==> config.mk <==
export PLATFORM = asap7
export DESIGN_NAME = mdu_issue_ctrl
export DESIGN_NICKNAME = d
export VERILOG_FILES = /design/src/rtl/mdu_pkg.sv /design/src/rtl/mdu_result_cache.sv /design/src/rtl/mdu_issue_ctrl.sv
export SDC_FILE = /design/constraint.sdc
export NUM_CORES = 1
export LEC_CHECK = 0
export BUFFER_PORTS_ARGS = -buffer_cell BUFx4_ASAP7_75t_R
export CAP_MARGIN = 20
export CORE_MARGIN = 0.75
export CORE_UTILIZATION = 51
export CORNER = WC
export CTS_CLUSTER_SIZE = 10
export DETAILED_ROUTE_END_ITERATION = 8
export PLACE_DENSITY = 0.89
export SLEW_MARGIN = 20
export SYNTH_ARGS = -nofsm -noshare
export SYNTH_HDL_FRONTEND = slang
export SYNTH_SLANG_ARGS = --single-unit
export TNS_END_PERCENT = 1
==> constraint.sdc <==
# times in ps, capacitances in fF
create_clock -name clk -period 510 [get_ports clk]
set_clock_uncertainty 20 [all_clocks]
set_input_delay 76.5 -clock clk [delete_from_list [all_inputs] [get_ports clk]]
set_output_delay 76.5 -clock clk [all_outputs]
set_load 1 [all_outputs]
==> src/rtl/mdu_pkg.sv <==
// Shared types for the RV32M multiply issue controller.
// MDU_RESULT_CACHE_EN enables the one-entry result cache.
package mdu_pkg;

    typedef enum logic [1:0] {
        OP_MUL    = 2'b00,
        OP_MULH   = 2'b01,
        OP_MULHSU = 2'b10,
        OP_MULHU  = 2'b11
    } mul_op_e;

    typedef enum logic [2:0] {
        ST_IDLE,
        ST_LAUNCH,
        ST_WAIT,
        ST_RESP,
        ST_DRAIN
    } mdu_state_e;

    localparam int unsigned MDU_TIMEOUT_DEFAULT = 40;

endpackage

==> src/rtl/mdu_result_cache.sv <==
// One-entry {opcode, op1, op2, result} store with exact-match lookup.
// Only instantiated when MDU_RESULT_CACHE_EN is defined.
module mdu_result_cache
    import mdu_pkg::*;
(
    input  logic        clk_i,
    input  logic        rst_i,
    input  logic        we_i,
    input  logic [1:0]  wr_opcode_i,
    input  logic [31:0] wr_op1_i,
    input  logic [31:0] wr_op2_i,
    input  logic [31:0] wr_result_i,
    input  logic [1:0]  lk_opcode_i,
    input  logic [31:0] lk_op1_i,
    input  logic [31:0] lk_op2_i,
    output logic        hit_o,
    output logic [31:0] data_o
);

    logic        valid_q;
    mul_op_e     opc_q;
    logic [31:0] op1_q;
    logic [31:0] op2_q;
    logic [31:0] res_q;

    always_ff @(posedge clk_i) begin
        if (rst_i) begin
            valid_q <= 1'b0;
            opc_q   <= OP_MUL;
            op1_q   <= '0;
            op2_q   <= '0;
            res_q   <= '0;
        end else if (we_i) begin
            valid_q <= 1'b1;
            opc_q   <= mul_op_e'(wr_opcode_i);
            op1_q   <= wr_op1_i;
            op2_q   <= wr_op2_i;
            res_q   <= wr_result_i;
        end
    end

    assign hit_o = valid_q
                 && (opc_q == mul_op_e'(lk_opcode_i))
                 && (op1_q == lk_op1_i)
                 && (op2_q == lk_op2_i);

    assign data_o = res_q;

endmodule

==> src/rtl/mdu_issue_ctrl.sv <==
// EX-stage sequencer for the iterative RV32M multiplier.
// Optional result cache: define MDU_RESULT_CACHE_EN.
module mdu_issue_ctrl
    import mdu_pkg::*;
#(
    parameter int unsigned TIMEOUT_CYCLES = MDU_TIMEOUT_DEFAULT
) (
    input  logic        clk,
    input  logic        rst,
    input  logic        req_valid,
    input  logic [1:0]  req_opcode,
    input  logic [4:0]  req_rd,
    input  logic [31:0] req_op1,
    input  logic [31:0] req_op2,
    input  logic        flush,
    input  logic        wb_ready,
    output logic        stall,
    output logic        resp_valid,
    output logic [4:0]  resp_rd,
    output logic [31:0] resp_data,
    output logic        resp_err,
    output logic        busy,
    output logic        mul_start,
    output logic [1:0]  mul_opcode,
    output logic [31:0] mul_op1,
    output logic [31:0] mul_op2,
    input  logic        mul_done,
    input  logic [31:0] mul_result
);

    localparam int unsigned CW = $clog2(TIMEOUT_CYCLES + 1);

    mdu_state_e  state_q, state_d;
    mul_op_e     opc_q, opc_d;
    logic [4:0]  rd_q, rd_d;
    logic [31:0] op1_q, op1_d;
    logic [31:0] op2_q, op2_d;
    logic [31:0] data_q, data_d;
    logic        err_q, err_d;
    logic [CW-1:0] cnt_q, cnt_d;

    logic        hit;
    logic        tmo;
    logic [31:0] cache_data;

`ifdef MDU_RESULT_CACHE_EN
    logic cache_we;

    // Timed-out and flushed ops never reach the cache.
    assign cache_we = (state_q == ST_WAIT) & mul_done & ~flush;

    mdu_result_cache u_cache (
        .clk_i       (clk),
        .rst_i       (rst),
        .we_i        (cache_we),
        .wr_opcode_i (opc_q),
        .wr_op1_i    (op1_q),
        .wr_op2_i    (op2_q),
        .wr_result_i (mul_result),
        .lk_opcode_i (req_opcode),
        .lk_op1_i    (req_op1),
        .lk_op2_i    (req_op2),
        .hit_o       (hit),
        .data_o      (cache_data)
    );
`else
    assign hit        = 1'b0;
    assign cache_data = '0;
`endif

    assign tmo = (cnt_q == CW'(TIMEOUT_CYCLES - 1));

    always_comb begin
        state_d   = state_q;
        opc_d     = opc_q;
        rd_d      = rd_q;
        op1_d     = op1_q;
        op2_d     = op2_q;
        data_d    = data_q;
        err_d     = err_q;
        cnt_d     = cnt_q + CW'(1);
        stall     = 1'b0;
        mul_start = 1'b0;

        unique case (state_q)
            ST_IDLE: begin
                stall = req_valid & ~flush & ~hit;
                cnt_d = '0;
                if (req_valid && !flush) begin
                    opc_d = mul_op_e'(req_opcode);
                    rd_d  = req_rd;
                    op1_d = req_op1;
                    op2_d = req_op2;
                    if (hit) begin
                        data_d  = cache_data;
                        err_d   = 1'b0;
                        state_d = ST_RESP;
                    end else begin
                        state_d = ST_LAUNCH;
                    end
                end
            end
            ST_LAUNCH: begin
                stall     = 1'b1;
                mul_start = 1'b1;
                cnt_d     = '0;
                state_d   = flush ? ST_DRAIN : ST_WAIT;
            end
            ST_WAIT: begin
                stall = 1'b1;
                // Flush beats a same-cycle done; that result is dropped.
                if (flush) begin
                    cnt_d   = '0;
                    state_d = ST_DRAIN;
                end else if (mul_done) begin
                    data_d  = mul_result;
                    err_d   = 1'b0;
                    state_d = ST_RESP;
                end else if (tmo) begin
                    data_d  = '0;
                    err_d   = 1'b1;
                    state_d = ST_RESP;
                end
            end
            ST_RESP: begin
                stall = ~wb_ready;
                if (flush || wb_ready) begin
                    state_d = ST_IDLE;
                end
            end
            ST_DRAIN: begin
                stall = req_valid;
                if (mul_done || tmo) begin
                    state_d = ST_IDLE;
                end
            end
            default: begin
                state_d = ST_IDLE;
            end
        endcase
    end

    always_ff @(posedge clk) begin
        if (rst) begin
            state_q <= ST_IDLE;
            opc_q   <= OP_MUL;
            rd_q    <= '0;
            op1_q   <= '0;
            op2_q   <= '0;
            data_q  <= '0;
            err_q   <= 1'b0;
            cnt_q   <= '0;
        end else begin
            state_q <= state_d;
            opc_q   <= opc_d;
            rd_q    <= rd_d;
            op1_q   <= op1_d;
            op2_q   <= op2_d;
            data_q  <= data_d;
            err_q   <= err_d;
            cnt_q   <= cnt_d;
        end
    end

    assign resp_valid = (state_q == ST_RESP);
    assign busy       = (state_q != ST_IDLE);
    assign resp_rd    = rd_q;
    assign resp_data  = data_q;
    assign resp_err   = err_q;
    assign mul_opcode = opc_q;
    assign mul_op1    = op1_q;
    assign mul_op2    = op2_q;

endmodule

==> asap7_excerpts/config.mk <==
# Excerpt of asap7/config.mk
# A value set with ?= is a default, which the design's own settings replace.
export DONT_USE_CELLS          = *x1p*_ASAP7* *xp*_ASAP7*
export DONT_USE_CELLS          += SDF* ICG*
export MIN_ROUTING_LAYER       ?= M2
export MIN_CLK_ROUTING_LAYER   ?= M4
export MAX_ROUTING_LAYER       ?= M7
==> asap7_excerpts/tech.lef <==
# Excerpt of asap7/lef/asap7_tech_1x_201209.lef
LAYER M1
  TYPE ROUTING ;
  DIRECTION VERTICAL ;
  PITCH 0.036 ;
  WIDTH 0.018 ;
END M1
LAYER M2
  TYPE ROUTING ;
  DIRECTION HORIZONTAL ;
  WIDTH 0.018 ;
  PITCH 0.045 0.036 ;
END M2
LAYER M3
  TYPE ROUTING ;
  DIRECTION VERTICAL ;
  PITCH 0.036 ;
  WIDTH 0.018 ;
END M3
LAYER M4
  TYPE ROUTING ;
  DIRECTION HORIZONTAL ;
  PITCH 0.048 ;
  WIDTH 0.024 ;
END M4
LAYER M5
  TYPE ROUTING ;
  DIRECTION VERTICAL ;
  PITCH 0.048 ;
  WIDTH 0.024 ;
END M5
LAYER M6
  TYPE ROUTING ;
  DIRECTION HORIZONTAL ;
  PITCH 0.064 ;
  WIDTH 0.032 ;
END M6
LAYER M7
  TYPE ROUTING ;
  DIRECTION VERTICAL ;
  PITCH 0.064 ;
  WIDTH 0.032 ;
  TYPE ROUTING ;
  DIRECTION VERTICAL ;
END M7
# Excerpt of asap7/lef/asap7sc7p5t_28_R_1x_220121a.lef
SITE asap7sc7p5t
  CLASS CORE ;
  SIZE 0.054 BY 0.270 ;
END asap7sc7p5t
==> asap7_excerpts/setRC.tcl <==
# Excerpt of asap7/setRC.tcl
# kohm/um and fF/um, for estimates until the routed wires are extracted.
set_layer_rc -layer M2 -resistance 4.62311E-02 -capacitance 1.84542E-01
set_layer_rc -layer M3 -resistance 3.63251E-02 -capacitance 1.53955E-01
set_layer_rc -layer M4 -resistance 2.03083E-02 -capacitance 1.89434E-01
set_layer_rc -layer M5 -resistance 1.93005E-02 -capacitance 1.71593E-01
set_layer_rc -layer M6 -resistance 1.18619E-02 -capacitance 1.76146E-01
set_layer_rc -layer M7 -resistance 1.25311E-02 -capacitance 1.47030E-01
set_wire_rc -signal -resistance 3.23151E-02 -capacitance 1.73323E-01
set_wire_rc -clock -resistance 5.13971E-02 -capacitance 1.44549E-01
==> asap7_excerpts/cells.lib <==
/* Parts of the Liberty data used for synthesis and timing (excerpt, values as in the source). It
   holds, for a selection of cell families, the type with the most total area after synthesis of run
   1. Some cells of the worst setup path after layout of run 1 are included. Delay tables are given
   for some arcs of that path. Where several tables fit an arc's edges, the slowest sets its delay;
   tables that set no delay on this path are left out. All files have the units and conditions of
   the first. Other cells, attributes and tables are omitted. */
/* asap7/lib/NLDM/asap7sc7p5t_INVBUF_RVT_SS_nldm_220122.lib.gz */
library (asap7sc7p5t_INVBUF_RVT_SS_nldm_211120) {
  delay_model : table_lookup;
  capacitive_load_unit (1,ff);
  leakage_power_unit : "1pW";
  time_unit : "1ps";
  voltage_unit : "1V";
  input_threshold_pct_fall : 50;
  input_threshold_pct_rise : 50;
  nom_temperature : 100;
  nom_voltage : 0.63;
  output_threshold_pct_fall : 50;
  output_threshold_pct_rise : 50;
  slew_lower_threshold_pct_fall : 10;
  slew_lower_threshold_pct_rise : 10;
  slew_upper_threshold_pct_fall : 90;
  slew_upper_threshold_pct_rise : 90;
  operating_conditions (PVT_0P63V_100C) {
    process : 1;
    temperature : 100;
    voltage : 0.63;
  }
  cell (BUFx3_ASAP7_75t_R) {
    area : 0.08748;
    leakage_power () {
      value : 2828.85;
    }
    pin (Y) {
      direction : output;
      function : "A";
      max_capacitance : 92.16;
    }
    pin (A) {
      direction : input;
      capacitance : 0.587707;
    }
  }
  cell (INVx1_ASAP7_75t_R) {
    area : 0.04374;
    leakage_power () {
      value : 707.158;
    }
    pin (Y) {
      direction : output;
      function : "!A";
      max_capacitance : 46.08;
    }
    pin (A) {
      direction : input;
      capacitance : 0.578766;
    }
  }
}
/* asap7/lib/NLDM/asap7sc7p5t_OA_RVT_SS_nldm_211120.lib.gz */
library (asap7sc7p5t_OA_RVT_SS_nldm_211120) {
  lu_table_template (delay_template_7x7_x1) {
    variable_1 : input_net_transition;
    variable_2 : total_output_net_capacitance;
  }
  cell (OA211x2_ASAP7_75t_R) {
    area : 0.11664;
    leakage_power () {
      value : 2244.72;
    }
    pin (Y) {
      direction : output;
      function : "(A1 * B * C) + (A2 * B * C)";
      max_capacitance : 92.16;
      timing () {
        related_pin : "B";
        timing_sense : positive_unate;
        timing_type : combinational;
        when : "(A1 * A2 * C)";
        cell_fall (delay_template_7x7_x1) {
          index_1 ("5, 10, 20, 40, 80, 160, 320");
          index_2 ("1.44, 2.88, 5.76, 11.52, 23.04, 46.08, 92.16");
          values ( \
            "52.6754, 58.8834, 68.6641, 84.8274, 114.046, 170.411, 282.341", \
            "54.3689, 60.5942, 70.3764, 86.6268, 115.854, 172.225, 284.156", \
            "57.5715, 63.7942, 73.5612, 89.8033, 119.07, 175.448, 287.356", \
            "64.5959, 70.8144, 80.6286, 96.8584, 126.142, 182.533, 294.458", \
            "79.7972, 85.8514, 95.6142, 111.83, 141.093, 197.478, 309.389", \
            "105.545, 112.206, 122.343, 138.857, 168.102, 224.511, 336.308", \
            "141.372, 148.87, 160.256, 177.742, 207.79, 264.297, 376.009" \
          );
        }
      }
    }
    pin (A1) {
      direction : input;
      capacitance : 0.452518;
    }
    pin (A2) {
      direction : input;
      capacitance : 0.481403;
    }
    pin (B) {
      direction : input;
      capacitance : 0.364942;
    }
    pin (C) {
      direction : input;
      capacitance : 0.375156;
    }
  }
}
/* asap7/lib/NLDM/asap7sc7p5t_SEQ_RVT_SS_nldm_220123.lib */
library (asap7sc7p5t_SEQ_RVT_SS_nldm_220123) {
  lu_table_template (delay_template_7x7) {
    variable_1 : input_net_transition;
    variable_2 : total_output_net_capacitance;
  }
  cell (DFFHQNx1_ASAP7_75t_R) {
    area : 0.2916;
    leakage_power () {
      value : 3148.24;
    }
    pin (QN) {
      direction : output;
      function : "IQN";
      max_capacitance : 46.08;
      timing () {
        related_pin : "CLK";
        timing_sense : non_unate;
        timing_type : rising_edge;
        cell_fall (delay_template_7x7) {
          index_1 ("5, 10, 20, 40, 80, 160, 320");
          index_2 ("0.72, 1.44, 2.88, 5.76, 11.52, 23.04, 46.08");
          values ( \
            "68.9433, 77.2515, 90.3294, 109.369, 140.568, 197.644, 309.42", \
            "70.7562, 79.0601, 92.1511, 111.196, 142.39, 199.458, 311.233", \
            "74.375, 82.6789, 95.7604, 114.813, 145.952, 203.077, 314.854", \
            "81.2066, 89.5065, 102.591, 121.647, 152.842, 209.916, 321.694", \
            "91.8459, 100.137, 113.216, 132.27, 163.476, 220.554, 332.333", \
            "106.723, 115.02, 128.135, 147.19, 178.431, 235.508, 347.295", \
            "127.73, 135.986, 149.019, 168.13, 199.333, 256.593, 368.331" \
          );
        }
      }
    }
    pin (CLK) {
      direction : input;
      capacitance : 0.446638;
    }
    pin (D) {
      direction : input;
      capacitance : 0.524726;
    }
    ff (IQN,IQNN) {
      clocked_on : "CLK";
      next_state : "!D";
    }
  }
}
/* asap7/lib/NLDM/asap7sc7p5t_SIMPLE_RVT_SS_nldm_211120.lib.gz */
library (asap7sc7p5t_SIMPLE_RVT_SS_nldm_211120) {
  cell (NAND2x1_ASAP7_75t_R) {
    area : 0.08748;
    leakage_power () {
      value : 1019.9;
    }
    pin (Y) {
      direction : output;
      function : "(!A) + (!B)";
      max_capacitance : 46.08;
    }
    pin (A) {
      direction : input;
      capacitance : 0.924899;
    }
    pin (B) {
      direction : input;
      capacitance : 0.924444;
    }
  }
}
After elaboration in Yosys (flattened, before gate mapping)

Index checks and enable logic that the tools add are counted.
W data, S select, Z words.

$add $sub $neg: 1
Reduce and logical (&&, ||, !) cells: 12
Mux-type cells: 16
Bitwise logic cells: 3
Equal/unequal tests: 9

Operators with widths:

| cell                  | number |
|---|---|
| $mux W32              | 2 |
| $mux W3               | 7 |
| $pmux W3 S5           | 1 |
| $pmux W6 S2           | 1 |
| $add A6 B1 Y6 const B | 1 |
| $eq A3 B2 Y1 const B  | 2 |
| $eq A6 B6 Y1 const B  | 1 |
| $mux W6               | 1 |
| $ne A2 B2 Y1 const B  | 2 |
| $ne A4 B4 Y1 const B  | 1 |
| $pmux W1 S4           | 1 |
| $reduce_and A4 Y1     | 1 |
| $reduce_or A2 Y1      | 2 |
| $eq A3 B1 Y1 const B  | 1 |
| $eq A3 B3 Y1 const B  | 1 |
| $logic_not A3 Y1      | 1 |
| $mux W1               | 3 |
| $reduce_and A3 Y1     | 1 |
| $reduce_bool A3 Y1    | 1 |
| $logic_or A1 B1 Y1    | 2 |
| $ne A2 B1 Y1 const B  | 1 |
| $not A1 Y1            | 2 |
| $reduce_and A2 Y1     | 1 |
| $reduce_bool A2 Y1    | 1 |
| other kinds (3)       | 3 |

Flip-flop bits (word level): 113
Word-level logic and storage cells: 49
Output and inout bits: 108
Input port bits: 109

Longest topological paths before layout

Gate-level depths: netlist of run 1.

Depth in word-level cells: 5
Gate-level depth with buffers: 9
Gate-level depth less buffers: 4

Worst setup path after synthesis of run 1

No wires, ideal clock.

Path kind: register to register
Start: register cnt_q[0]
End: register data_q[22], in the netlist resp_data[22]
Stages on the path, launching flop included: 7
Required time: 481.5 ps
Library setup time: 8.5 ps
Arrival time: 375.3 ps
Period minus slack after synthesis: 403.8 ps
Path slack: 106.2 ps
Cells stage by stage: DFFHQNx1 OR3x1 OR3x1 AO21x1 BUFx2 AO32x1 BUFx2

Word-level cells in the longest chain between the ends: 3

RTL lines:

| element                             | line                  | text |
|---|---|---|
| from (decl)                         | mdu_issue_ctrl.sv:40  | `logic [CW-1:0] cnt_q, cnt_d;` |
| from (signal assigned)              | mdu_issue_ctrl.sv:161 | `cnt_q <= cnt_d;` |
| $eq A6 B6 Y1                        | mdu_issue_ctrl.sv:71  | `assign tmo = (cnt_q == CW'(TIMEOUT_CYCLES - 1));` |
| $reduce_bool A2 Y1 (no source line) | n/a                   |  |
| $reduce_and A3 Y1 (no source line)  | n/a                   |  |
| to (signal assigned)                | mdu_issue_ctrl.sv:159 | `data_q <= data_d;` |
| to (decl)                           | mdu_issue_ctrl.sv:38  | `logic [31:0] data_q, data_d;` |

Every way passes these cells.
A chain may end at the register's enable or synchronous reset.

Worst setup path in the final report of run 1

Start: register state_q[0]
End: output stall

Word-level cells in the longest chain between the ends: 3
Elaborated cells on any way between the ends: 7

RTL lines:

| element                                      | line                  | text |
|---|---|---|
| from (decl)                                  | mdu_issue_ctrl.sv:33  | `mdu_state_e state_q, state_d;` |
| from (signal assigned)                       | mdu_issue_ctrl.sv:154 | `state_q <= state_d;` |
| $eq A3 B2 Y1 or $eq A3 B1 Y1 (tied branches) | mdu_issue_ctrl.sv:85  | `unique case (state_q)` |
| $reduce_or A2 Y1 (no source line)            | n/a                   |  |
| $pmux W1 S4 (*)                              | mdu_issue_ctrl.sv:85  |  |
| to (decl)                                    | mdu_issue_ctrl.sv:17  | `output logic stall,` |

Every way passes the cells marked *; elsewhere a longest branch is shown, timed or not.

The excerpt's cells in the synthesized netlist of run 1

Instances and area:

| cell type                     | number | total area (sq um) |
|---|---|---|
| DFFHQNx1                      | 113    | 32.951 |
| OA211x2                       | 74     | 8.631 |
| BUFx3                         | 84     | 7.348 |
| NAND2x1                       | 76     | 6.648 |
| INVx1                         | 112    | 4.899 |
| types not in the excerpt (18) | 165    | 15.644 |
| total                         | 624    | 76.122 |

Slew, load and delay along the final worst setup path of run 1

With extracted wires. A load is pins plus wire; the timer also models wire resistance, so a delay can differ from the table's value at that load.

Path kind: register to output
Clock arrival at the launching flip-flop: 120.3 ps

Arcs:

| cell type | arc       | edges        | input wire delay (ps) | input transition (ps) | load (fF) | cell delay (ps) |
|---|---|---|---|---|---|---|
| DFFHQNx1  | CLK -> QN | rise -> fall | 0.0                   | 20.8                  | 1.21      | 80.3 |
| BUFx2     | A -> Y    | fall -> fall | 0.1                   | 36.7                  | 6.00      | 51.5 |
| OR3x1     | A -> Y    | fall -> fall | 0.6                   | 38.7                  | 0.62      | 47.6 |
| OA211x2   | B -> Y    | fall -> fall | 0.1                   | 17.6                  | 0.60      | 53.2 |
| BUFx4     | A -> Y    | fall -> fall | 0.0                   | 20.0                  | 1.16      | 41.5 |

Arrival time: 395.3 ps
Required time: 413.5 ps
Path slack: 18.2 ps

==> implementation parameters, run 1 <==
Parameter                              Value

Routing
  Total routed wirelength    1.72 mm
  Post-DR vias/cell    approximately 6.3
  Wire length per cell    1.84 um
  Total iterations of the first detailed-routing run    4
  Number of antenna-violating nets in the routed design    0
  Via count    5929
  Drt drc    0
  Drt initial violations    200

Die
  Top-level port count    between 200 and 250
  Die area    roughly 190 um2
  Core Rows    45
  Effective utilization at floorplan    slightly above 50%
  Vertical die dimension    around 14 um
  Die X    13.7 um
  Area inside the core boundary    approximately 150 um2

Worst hold path
  Class of the tightest hold or removal check    in2reg

STA
  Setup violations, final    0
  Final Hold Fails    0
  Setup_tns    0 ps
  Clock period minus worst slack    between 400 and 500 ps
  Setup repair after global routing missed its margin    no
  Max Clock Freq    a little over 2000 MHz
  Slew of the pin with the lowest slew margin    about 150 ps
  Fin crit share    just under 100%
  Worst slew slack as a fraction of its limit    between 50 and 60%
  Final slew viol count    0

Worst setup path
  Critical path data arrival time    about 400 ps
  Maximum fanout count along the critical path    9
  Sequence of cells on the critical path    BUFx2 -> OR3x1 -> OA211x2 -> BUFx4
  Crit-path max cell delay    approximately 80 ps
  Data required time at the worst endpoint    slightly above 400 ps
  Critical path endpoint category    output pin
  Category of the critical setup timing path    reg2out
  Cell with the largest stage delay on the worst path    DFFHQNx1
  Kind of start point of the critical path    flip-flop

Synth
  Average footprint of a synthesized cell    0.122 um2
  Mapped Area    between 70 and 80 um2
  Share of the yosys chip area belonging to registers    about 43%
  Synthesized netlist net count    between 700 and 800
  Number of unique standard cell types used by synthesis    23
  Number of storage elements in the synthesis netlist    approximately 110
  Post-Synthesis Cells    624
  Number of synthesis warnings    1

Clock network
  Clock network latency to the later pin of the worst-skew pair    between 100 and 150 ps
  Clock transition at the registers of the reported paths    approximately 21 ps
  Number of sinks on the clock net    between 100 and 150
  CTS Buf Count    17
  Max Buffers Root-to-Sink    2
  Max H-tree Level    4
  TritonCTS clock tree    built
  Clk root buf    BUFx4

Power
  Static leakage    around 1600 nW
  Part of the total power dissipated in combinational logic    a little under a fifth
  Clock share of power    ~43%
  IR Drop Worst-Case VDD    2.56 mV
  Power share of the sequential group    approximately 38%
  Int Pwr    0.494 mW
  Switching share of power    22.6%
  Power Dens Cells    between 6000 and 7000 nW/um2
  Switching power summed over all nets    roughly 0.14 mW

Job
  Max-cap violation count    0

Global routing
  Largest net degree at the start of global routing    just over 60
  Final global-route overflow total    0
  Tot GR Track Use    between 10% and 20%
  Via count of the first global-routing pass    about 5700
  Global-route wire length before repair    between 2 and 3 mm

Layout
  Net count, final    between 900 and 1000
  Fill cell instance count of the final layout    around 570
  Diode insertion count for antenna repair    0
  Signed area change from the synthesized netlist to the final layout    36.6%
  Post-route core utilization    approximately 70%
  Fraction of final layout cells sized beyond drive strength 1    a little under three fifths

Run status
  Outcome    finished clean

Place
  Final RePlAce weighted congestion    ~0.57
  Port bufs    216
  Detailed placer's ending HPWL    between 1 and 1.5 mm
==> through the flow <==
stage | hold WS (ps) | worst slack [ps] | cells | cell area (um2) | power (mW)
final | 6.89 | 18.2 | 937 | 104 | 0.640
after global routing | 0.308 | 1.66 | 937 | 104 | 0.656
after CTS | 1.32 | 1.17 | 907 | 102 | 0.638
after detailed placement | 65.2 | 87.7 | 798 | 89.8 | 0.356
after global placement | 67.4 | 94.3 | 798 | 89.8 | 0.353
after floorplan | 47.8 | 106 | 624 | 76.1 | 0.328
==> sequential cells by signal (all words and copies together) (netlist names) <==
signal,count
mul_opcode,2
mul_op1,32
mul_op2,32
state_q,3
resp_data,32
resp_rd,5
cnt_q,6
resp_err,1
==> logic make-up (layout without fill, tap and decap cells) <==
logic type	count (synthesis)	count (layout)	synth area share (%)
AOI/OAI and AO/OA	118	118	17.9
xor gates and xnor gates	3	3	0.632
buffers and inverters	258	481	22.6
DFF	113	113	43.3
and+or+nand+nor	132	132	15.6
==> repair_timing <==
action	CTS	global route
endpoints found under the setup margin	1	1
hold buffers	75	29
gates resized for setup	3	1
setup buffers	2	1
hold endpoints to repair	77	29
==> cells in the final DEF, fill, tap and decap left out <==
master      n
OR3x1       4
AOI211x1    1
INVx3       5
NOR2x1      2
DFFHQNx1  113
AO21x1      6
OR4x1       1
BUFx24      3
OAI21x1     1
INVx1     111
OA211x2    74
BUFx5       1
AND3x1      8
BUFx3       6
BUFx4f      1
AND2x2     37
OR2x2       1
BUFx6f      4
NAND2x1    76
BUFx10     20
OR5x1       1
AOI21x1     3
INVx5       3
NAND3x1     1
BUFx4     217
XOR2x2      3
AO32x1     33
BUFx2     110
NAND3x2     1
==> Yosys cell counts (all sizes together) <==
library cell / n / area (um2)
NAND2: 76 / 6.65
OR5: 1 / 0.117
OR2: 1 / 0.0875
OR4: 1 / 0.102
AO21: 6 / 0.525
OAI21: 1 / 0.117
DFFHQN: 113 / 33.0
INV: 112 / 4.90
NOR2: 2 / 0.175
OR3: 4 / 0.350
AND2: 37 / 3.24
AO32: 33 / 3.85
OA211: 74 / 8.63
NAND3: 2 / 0.452
AOI21: 3 / 0.350
AND3: 8 / 0.700
AOI211: 1 / 0.175
XOR2: 3 / 0.481
BUF: 146 / 12.3
==> final cells by class <==
type	count	area (um2)	share of cell area, %
inverters	112	4.93	4.74
multi-input cells	253	26.0	25.0
flip-flops and latches	113	33.0	31.7
well taps	90	2.62	2.52
repair buffers	337	31.3	30.1
clock inverters	7	0.598	0.575
clock buffers	25	5.61	5.40
==> per-layer routing <==
metal | routed length, um | GRT usage, % | part of all wire, %
M2 | 584 | 22.7 | 34
M3 | 838 | 21.1 | 49
M4 | 232 | 5.79 | 13
M5 | 67 | 3.96 | 3.9
M6 | 0 | 0 | 0
M7 | 0 | 0 | 0
==> power by group through the flow <==
stage | sequential, mW | clock, mW | combinational, mW
after global routing | 0.241 | 0.288 | 0.128
after CTS | 0.240 | 0.280 | 0.118
after global placement | 0.247 | 0 | 0.106
after floorplan | 0.246 | 0 | 0.0830
final | 0.240 | 0.277 | 0.122
after detailed placement | 0.247 | 0 | 0.109
==> final timing paths <==
| check | cells after the start | slack [ps] | from | endpoint |
|---|---|---|---|---|
| setup / recovery | 4 | 18 | state_q[0]$_SDFFE_PP0P_ | stall |
| hold / removal | 3 | 7 | mul_result[27] | resp_data[27]$_SDFFE_PP0P_ |
| setup reg to reg | 6 | 54 | state_q[1]$_SDFFE_PP0P_ | mul_op2[18]$_SDFFE_PP0P_ |
| hold reg to reg | 1 | 67 | resp_err$_SDFFE_PP0P_ | resp_err$_SDFFE_PP0P_ |
==> worst max-delay path: cells and delay by family (launching register included) <==
family / cells / cell delay [ps]
AOI/OAI and AO/OA: 1 / 53
DFF: 1 / 80
buffers and inverters: 2 / 93
and+or+nand+nor: 1 / 48
No activity file was read; power rests on OpenSTA's default activity.
==> run 2: changes to the inputs <==
--- a/config.mk
+++ b/config.mk
@@ -10,6 +10,7 @@
 export CORE_MARGIN = 0.75
 export CORE_UTILIZATION = 51
 export CORNER = WC
+export CTS_BUF_LIST = BUFx8_ASAP7_75t_R BUFx16f_ASAP7_75t_R
 export CTS_CLUSTER_SIZE = 10
 export DETAILED_ROUTE_END_ITERATION = 8
 export PLACE_DENSITY = 0.89
==> run 2 against run 1 <==
Clock power increased by 16%. Sequential share of layout area increased by 2.1 points. Register-to-register slack improved by 3 ps. Largest cell class unchanged.
==> implementation parameters, run 2 (synthesis results as in run 1) <==
Parameter                              Value

STA
  Max Clock Freq    2030 MHz (about the same)
  Clock period minus worst slack    492 ps (about the same)
  Setup violations, final    0 (unchanged)
  Final slew viol count    0 (unchanged)
  Setup repair after global routing missed its margin    no (unchanged)
  Fin crit share    96.4% (about the same)
  Setup_tns    0 ps (unchanged)
  Slew of the pin with the lowest slew margin    150 ps (was 149 ps)
  Worst slew slack as a fraction of its limit    53.2% (was 53.4%)
  Final Hold Fails    0 (unchanged)

Worst setup path
  Kind of start point of the critical path    flip-flop (unchanged)
  Data required time at the worst endpoint    414 ps (about the same)
  Category of the critical setup timing path    reg2out (unchanged)
  Critical path endpoint category    output pin (unchanged)
  Reg2Reg Depth    6 (unchanged)
  Maximum fanout count along the critical path    9 (unchanged)
  Flop2flop setup slack    57 ps (was 54 ps)
  Critical path data arrival time    395 ps (about the same)

Layout
  Non-filler instance count after layout    835 (was 937)
  Fraction of final layout cells sized beyond drive strength 1    51.5% (was 57.4%)
  Storage element area    33.0 um2 (unchanged)
  Leading cell type in the layout, fill and taps excluded    BUFx4 (unchanged)
  Signed area change from the synthesized netlist to the final layout    28.2% (was 36.6%)
  Commonest non-fill, non-tap cells in the layout    BUFx4, DFFHQNx1, INVx1 (unchanged)
  Fill cell instance count of the final layout    670 (was 567)
  Multi-input logic area    26.0 um2 (unchanged)
  Net count, final    841 (was 943)
  Diode insertion count for antenna repair    0 (unchanged)

Power
  Static leakage    1480 nW (was 1560 nW)
  Switching power summed over all nets    0.154 mW (was 0.145 mW)
  Power Dens Cells    6880 nW/um2 (was 6150 nW/um2)
  Part of the total power dissipated in combinational logic    16.4% (was 19.1%)
  Int Pwr    0.516 mW (was 0.494 mW)
  IR Drop Worst-Case VDD    2.20 mV (was 2.56 mV)
  Power share of the sequential group    35.9% (was 37.6%)
  Switching share of power    22.9% (was 22.6%)
  Clock share of power    47.7% (was 43.3%)

Routing
  Total routed wirelength    1.52 mm (was 1.72 mm)
  Total iterations of the first detailed-routing run    4 (unchanged)
  Number of antenna-violating nets in the routed design    0 (unchanged)
  Drt drc    0 (unchanged)
  Drt initial violations    132 (was 200)
  Wire length per cell    1.82 um (was 1.84 um)
  Via count    5272 (was 5929)
  Post-DR vias/cell    6.31 (was 6.33)

Worst hold path
  Class of the tightest hold or removal check    in2reg (unchanged)
  Hold path depth    3 (unchanged)

Place
  Port bufs    216 (unchanged)
  Detailed placer's ending HPWL    1.15 mm (unchanged)
  Final RePlAce weighted congestion    0.571 (unchanged)
  Dpl cells    798 (unchanged)

Global routing
  Final global-route overflow total    0 (unchanged)
  Tot GR Track Use    10.2% (was 10.9%)
  Via count of the first global-routing pass    5280 (was 5741)
  Largest net degree at the start of global routing    62 (unchanged)
  Global-route wire length before repair    2.49 mm (was 2.68 mm)

Clock network
  TritonCTS clock tree    built (unchanged)
  Clock transition at the registers of the reported paths    17 ps (was 21 ps)
  Clk root buf    BUFx8 (was BUFx4)
  Max H-tree Level    4 (unchanged)
  Max Buffers Root-to-Sink    2 (unchanged)
  Clock network latency to the later pin of the worst-skew pair    110 ps (was 120 ps)
  CTS Buf Count    17 (unchanged)
  Number of sinks on the clock net    113 (unchanged)

Die
  Area inside the core boundary    148 um2 (unchanged)
  Core Rows    45 (unchanged)
  Die X    13.7 um (unchanged)
  Top-level port count    217 (unchanged)
  Die area    188 um2 (unchanged)
  Vertical die dimension    13.7 um (unchanged)
  Effective utilization at floorplan    51.3% (unchanged)

Run status
  Outcome    finished clean (unchanged)

Job
  Max-cap violation count    0 (unchanged)
-- run 2: area by class of cell --
| class | count | area share, % |
|---|---|---|
| clock inverters | 11 | 0.852 |
| inverters | 112 | 5.05 |
| repair buffers | 235 | 24.4 |
| well taps | 90 | 2.69 |
| multi-input cells | 253 | 26.6 |
| clock buffers | 21 | 6.60 |
| flip-flops and latches | 113 | 33.8 |
-- run 2: worst paths after layout --
path / start / endpoint
setup / recovery: state_q[2]$_SDFFE_PP0P_ / stall
setup reg to reg: state_q[1]$_SDFFE_PP0P_ / mul_op2[18]$_SDFFE_PP0P_
hold / removal: wb_ready / state_q[1]$_SDFFE_PP0P_
hold reg to reg: resp_err$_SDFFE_PP0P_ / resp_err$_SDFFE_PP0P_
-- run 2: critical path: stages (launching register included) --
cell and delay, ps:
DFFHQNx1 95, BUFx3 52, NAND2x1 18, AO21x1 31, OA211x2 48, BUFx4 42
-- run 2: per-layer routing --
metal	part of all wire, %	up-vias	routed length (um)	track usage [%]
M4	15	109	227	5.96
M5	5.3	0	80	4.44
M2	37	2619	557	22.0
M6	0	0	0	0
M7	0	-	0	0
M3	43	426	655	18.0
M1	-	2118	-	-
-- run 2: what timing repair did --
item                       in CTS  in global routing
hold buffers                    3                  0
setup endpoints to repair       1                  1
hold endpoints to repair        3                  0
setup buffers                   0                  2
cloned                          0                  0
resized for setup               2                  1
-- run 2: through the flow --
| stage | setup WS, ps | hold WS, ps | power [mW] | instance area (um2) | util, % |
|---|---|---|---|---|---|
| after CTS | 4.92 | 1.50 | 0.675 | 97.4 | 65.7 |
| after detailed placement | 87.7 | 65.2 | 0.356 | 89.8 | 60.6 |
| final | 18.3 | 4.65 | 0.671 | 97.6 | 65.8 |
| after global routing | 6.91 | 3.06 | 0.689 | 97.6 | 65.8 |
| after global placement | 94.3 | 67.4 | 0.353 | 89.8 | 60.6 |
| after floorplan | 106 | 47.8 | 0.328 | 76.1 | - |
-- run 2: power by group through the flow --
stage                     clock [mW]  sequential, mW  combinational [mW]
after floorplan                    0           0.246              0.0830
after global placement             0           0.247               0.106
after detailed placement           0           0.247               0.109
after CTS                      0.323           0.242               0.110
after global routing           0.332           0.242               0.116
final                          0.320           0.241               0.110
==> run 3: changes to the inputs <==
--- a/config.mk
+++ b/config.mk
@@ -8,12 +8,12 @@
 export BUFFER_PORTS_ARGS = -buffer_cell BUFx4_ASAP7_75t_R
 export CAP_MARGIN = 20
 export CORE_MARGIN = 0.75
-export CORE_UTILIZATION = 51
+export CORE_UTILIZATION = 55
 export CORNER = WC
 export CTS_BUF_LIST = BUFx8_ASAP7_75t_R BUFx16f_ASAP7_75t_R
 export CTS_CLUSTER_SIZE = 10
 export DETAILED_ROUTE_END_ITERATION = 8
-export PLACE_DENSITY = 0.89
+export PLACE_DENSITY = 0.94
 export SLEW_MARGIN = 20
 export SYNTH_ARGS = -nofsm -noshare
 export SYNTH_HDL_FRONTEND = slang
==> constraint.sdc (replaced) <==
# times in ps, capacitances in fF
create_clock -name clk -period 600 [get_ports clk]
set_clock_uncertainty 20 [all_clocks]
set_input_delay 90 -clock clk [delete_from_list [all_inputs] [get_ports clk]]
set_output_delay 90 -clock clk [all_outputs]
set_load 1 [all_outputs]
==> run 3 against run 2 <==
Total power down 15%. Clock power down 15%. Final area down 0.72%. Clock-buffer cell count unchanged. Flip-flop and latch count unchanged. Sequential power down 14%. First-iteration DRC count down 20%. Highest routed layer unchanged. Register-to-register slack better by 53 ps. Routed wire length down 2.2%. Die area down 6.5%. Setup slack better by 46 ps.
==> implementation parameters, run 3 (synthesis results as in run 1) <==
Parameter                              Value

Run status
  Outcome    finished clean (unchanged)

Global routing
  Largest net degree at the start of global routing    75 (was 62)
  Tot GR Track Use    10.5% (was 10.2%)
  Final global-route overflow total    0 (unchanged)
  Via count of the first global-routing pass    5203 (was 5280)
  Global-route wire length before repair    2.40 mm (was 2.49 mm)

Worst hold path
  Hold path depth    3 (unchanged)
  Endpoint of the worst hold path    state_q[1]$_SDFFE_PP0P_ (unchanged)
  Class of the tightest hold or removal check    in2reg (unchanged)
  Launch instance of the worst min-delay path    rst (was wb_ready)

STA
  Final Hold Fails    0 (unchanged)
  Setup_tns    0 ps (unchanged)
  Worst slew slack as a fraction of its limit    26.9% (was 53.2%)
  Max Clock Freq    approximately 1900 MHz
  Setup repair after global routing missed its margin    no (unchanged)
  Fin crit share    89.3%
  Final slew viol count    0 (unchanged)
  Worst Hold Slack    12.4 ps (was 4.65 ps)
  Slew of the pin with the lowest slew margin    234 ps (was 150 ps)
  Clock period minus worst slack    between 500 and 600 ps
  Setup violations, final    0 (unchanged)

Worst setup path
  Category of the critical setup timing path    reg2out (unchanged)
  Critical path data arrival time    426 ps (was 395 ps)
  Buf/Inv on CP    2 (unchanged)
  Reg2Reg Depth    5 (was 6)
  Data required time at the worst endpoint    490 ps (was 414 ps)
  Flop2flop setup slack    110 ps (was 57 ps)
  Sequence of cells on the critical path    INVx1 -> AO21x1 -> OA211x2 -> BUFx4 (was BUFx3 -> NAND2x1 -> AO21x1 -> OA211x2 -> BUFx4)
  Critical path endpoint category    output pin (unchanged)
  CP delay by family, top    flip-flops (unchanged)
  Launch instance of the worst register-to-register path    state_q[1]$_SDFFE_PP0P_ (unchanged)
  Kind of start point of the critical path    flip-flop (unchanged)
  Maximum fanout count along the critical path    11 (was 9)
  Cell with the largest stage delay on the worst path    DFFHQNx1 (unchanged)
  Crit-path max cell delay    136 ps (was 95 ps)
  End of the worst register-to-register path    mul_op1[29]$_SDFFE_PP0P_ (was mul_op2[18]$_SDFFE_PP0P_)

Place
  Placed cell area    89.5 um2 (was 89.8 um2)
  Port bufs    216 (unchanged)
  Final RePlAce weighted congestion    0.556 (was 0.571)
  Detailed placer's ending HPWL    1.13 mm (was 1.15 mm)

Die
  Die X    13.3 um (was 13.7 um)
  Area inside the core boundary    136 um2 (was 148 um2)
  Die area    176 um2 (was 188 um2)
  Top-level port count    217 (unchanged)
  Vertical die dimension    13.3 um (was 13.7 um)
  Effective utilization at floorplan    56.0% (was 51.3%)
  Core Rows    43 (was 45)

Power
  Power consumption    0.571 mW (was 0.671 mW)
  Power Dens Cells    5890 nW/um2 (was 6880 nW/um2)
  IR Drop Worst-Case VDD    2.90 mV (was 2.20 mV)
  Static leakage    1470 nW (was 1480 nW)

Clock network
  Max Buffers Root-to-Sink    2 (unchanged)
  Number of sinks on the clock net    113 (unchanged)
  Clock network latency to the later pin of the worst-skew pair    109 ps (was 110 ps)
  Clock transition at the registers of the reported paths    17 ps (about the same)
  Clk root buf    BUFx8 (unchanged)
  CTS Buf Count    17 (unchanged)
  Hold buffers post-CTS    1 (was 3)
  TritonCTS clock tree    built (unchanged)
  Max H-tree Level    4 (unchanged)
  Number of gates given a new drive strength after cts    0 (was 2)
  Number of buffers inserted to repair setup after CTS    0 (unchanged)

Routing
  M4 Wirelength    188 um (was 227 um)
  DR top layer    M5 (unchanged)
  Drt drc    0 (unchanged)
  Total iterations of the first detailed-routing run    4 (unchanged)
  M2 Wirelength    520 um (was 557 um)
  Via count    5247 (was 5272)
  Drt initial violations    106 (was 132)
  M3 layer wire length in the routed design    691 um (was 655 um)
  Number of antenna-violating nets in the routed design    0 (unchanged)
  Total routed wirelength    1.49 mm (was 1.52 mm)
  Post-DR vias/cell    6.37 (was 6.31)
  Wire length per cell    1.80 um (was 1.82 um)

Layout
  Diode insertion count for antenna repair    0 (unchanged)
  Net count, final    834 (was 841)
  Fraction of final layout cells sized beyond drive strength 1    50.9% (was 51.5%)
  Signed area change from the synthesized netlist to the final layout    27.3% (was 28.2%)
  Fill cell instance count of the final layout    595 (was 670)
  Leading cell type in the layout, fill and taps excluded    BUFx4 (unchanged)
  Post-route design area    96.9 um2 (was 97.6 um2)
  Post-route core utilization    71.2% (was 65.8%)
  Commonest non-fill, non-tap cells in the layout    BUFx4, DFFHQNx1, INVx1 (unchanged)

Job
  Max-cap violation count    0 (unchanged)
-- run 3: cell type report --
cell class	count	area [um2]	area share, %
multi-input combinational	253	26.0	26.8
tap	86	2.51	2.59
sequential	113	33.0	34.0
clock buffer	21	6.44	6.65
clock inverter	11	0.846	0.873
timing repair buffer	228	23.2	23.9
inverter	112	4.93	5.09
-- run 3: layer usage --
metal  vias up  GRT usage (%)
M1        2104              -
M2        2607           21.8
M3         413           19.8
M4         123           5.54
M5           0           4.58
M6           0              0
M7           -              0
-- run 3: power breakdown --
group / internal [mW] / total (mW) / switching [mW]
Clock: 0.185 / 0.273 / 0.0875
Sequential: 0.196 / 0.207 / 0.00981
Combinational: 0.0566 / 0.0911 / 0.0334
-- run 3: worst min-delay path: cells and delay by family --
family	cells	cell delay [ps]
compound gates	1	14
buf+inv	2	57
-- run 3: how the worst max path moves through the flow --
stage,from,endpoint,slack (ps),cells past startpoint
2_1_floorplan,cnt_q[0]$_SDFF_PP0_,resp_data[22]$_SDFFE_PP0P_,196,6
6_report,state_q[1]$_SDFFE_PP0P_,stall,64,4
3_3_place_gp,state_q[1]$_SDFFE_PP0P_,resp_rd[1]$_SDFFE_PP0P_,138,4
4_1_cts,state_q[1]$_SDFFE_PP0P_,stall,64,4
3_5_place_dp,state_q[1]$_SDFFE_PP0P_,mul_op1[28]$_SDFFE_PP0P_,126,5
5_1_grt,state_q[1]$_SDFFE_PP0P_,stall,49,4
-- run 3: metrics by stage --
stage                     worst slack, ps  std cells
after global routing                 48.5        824
after detailed placement              126        791
final                                64.5        824
after CTS                            63.6        824
after global placement                138        789
after floorplan                       196        624
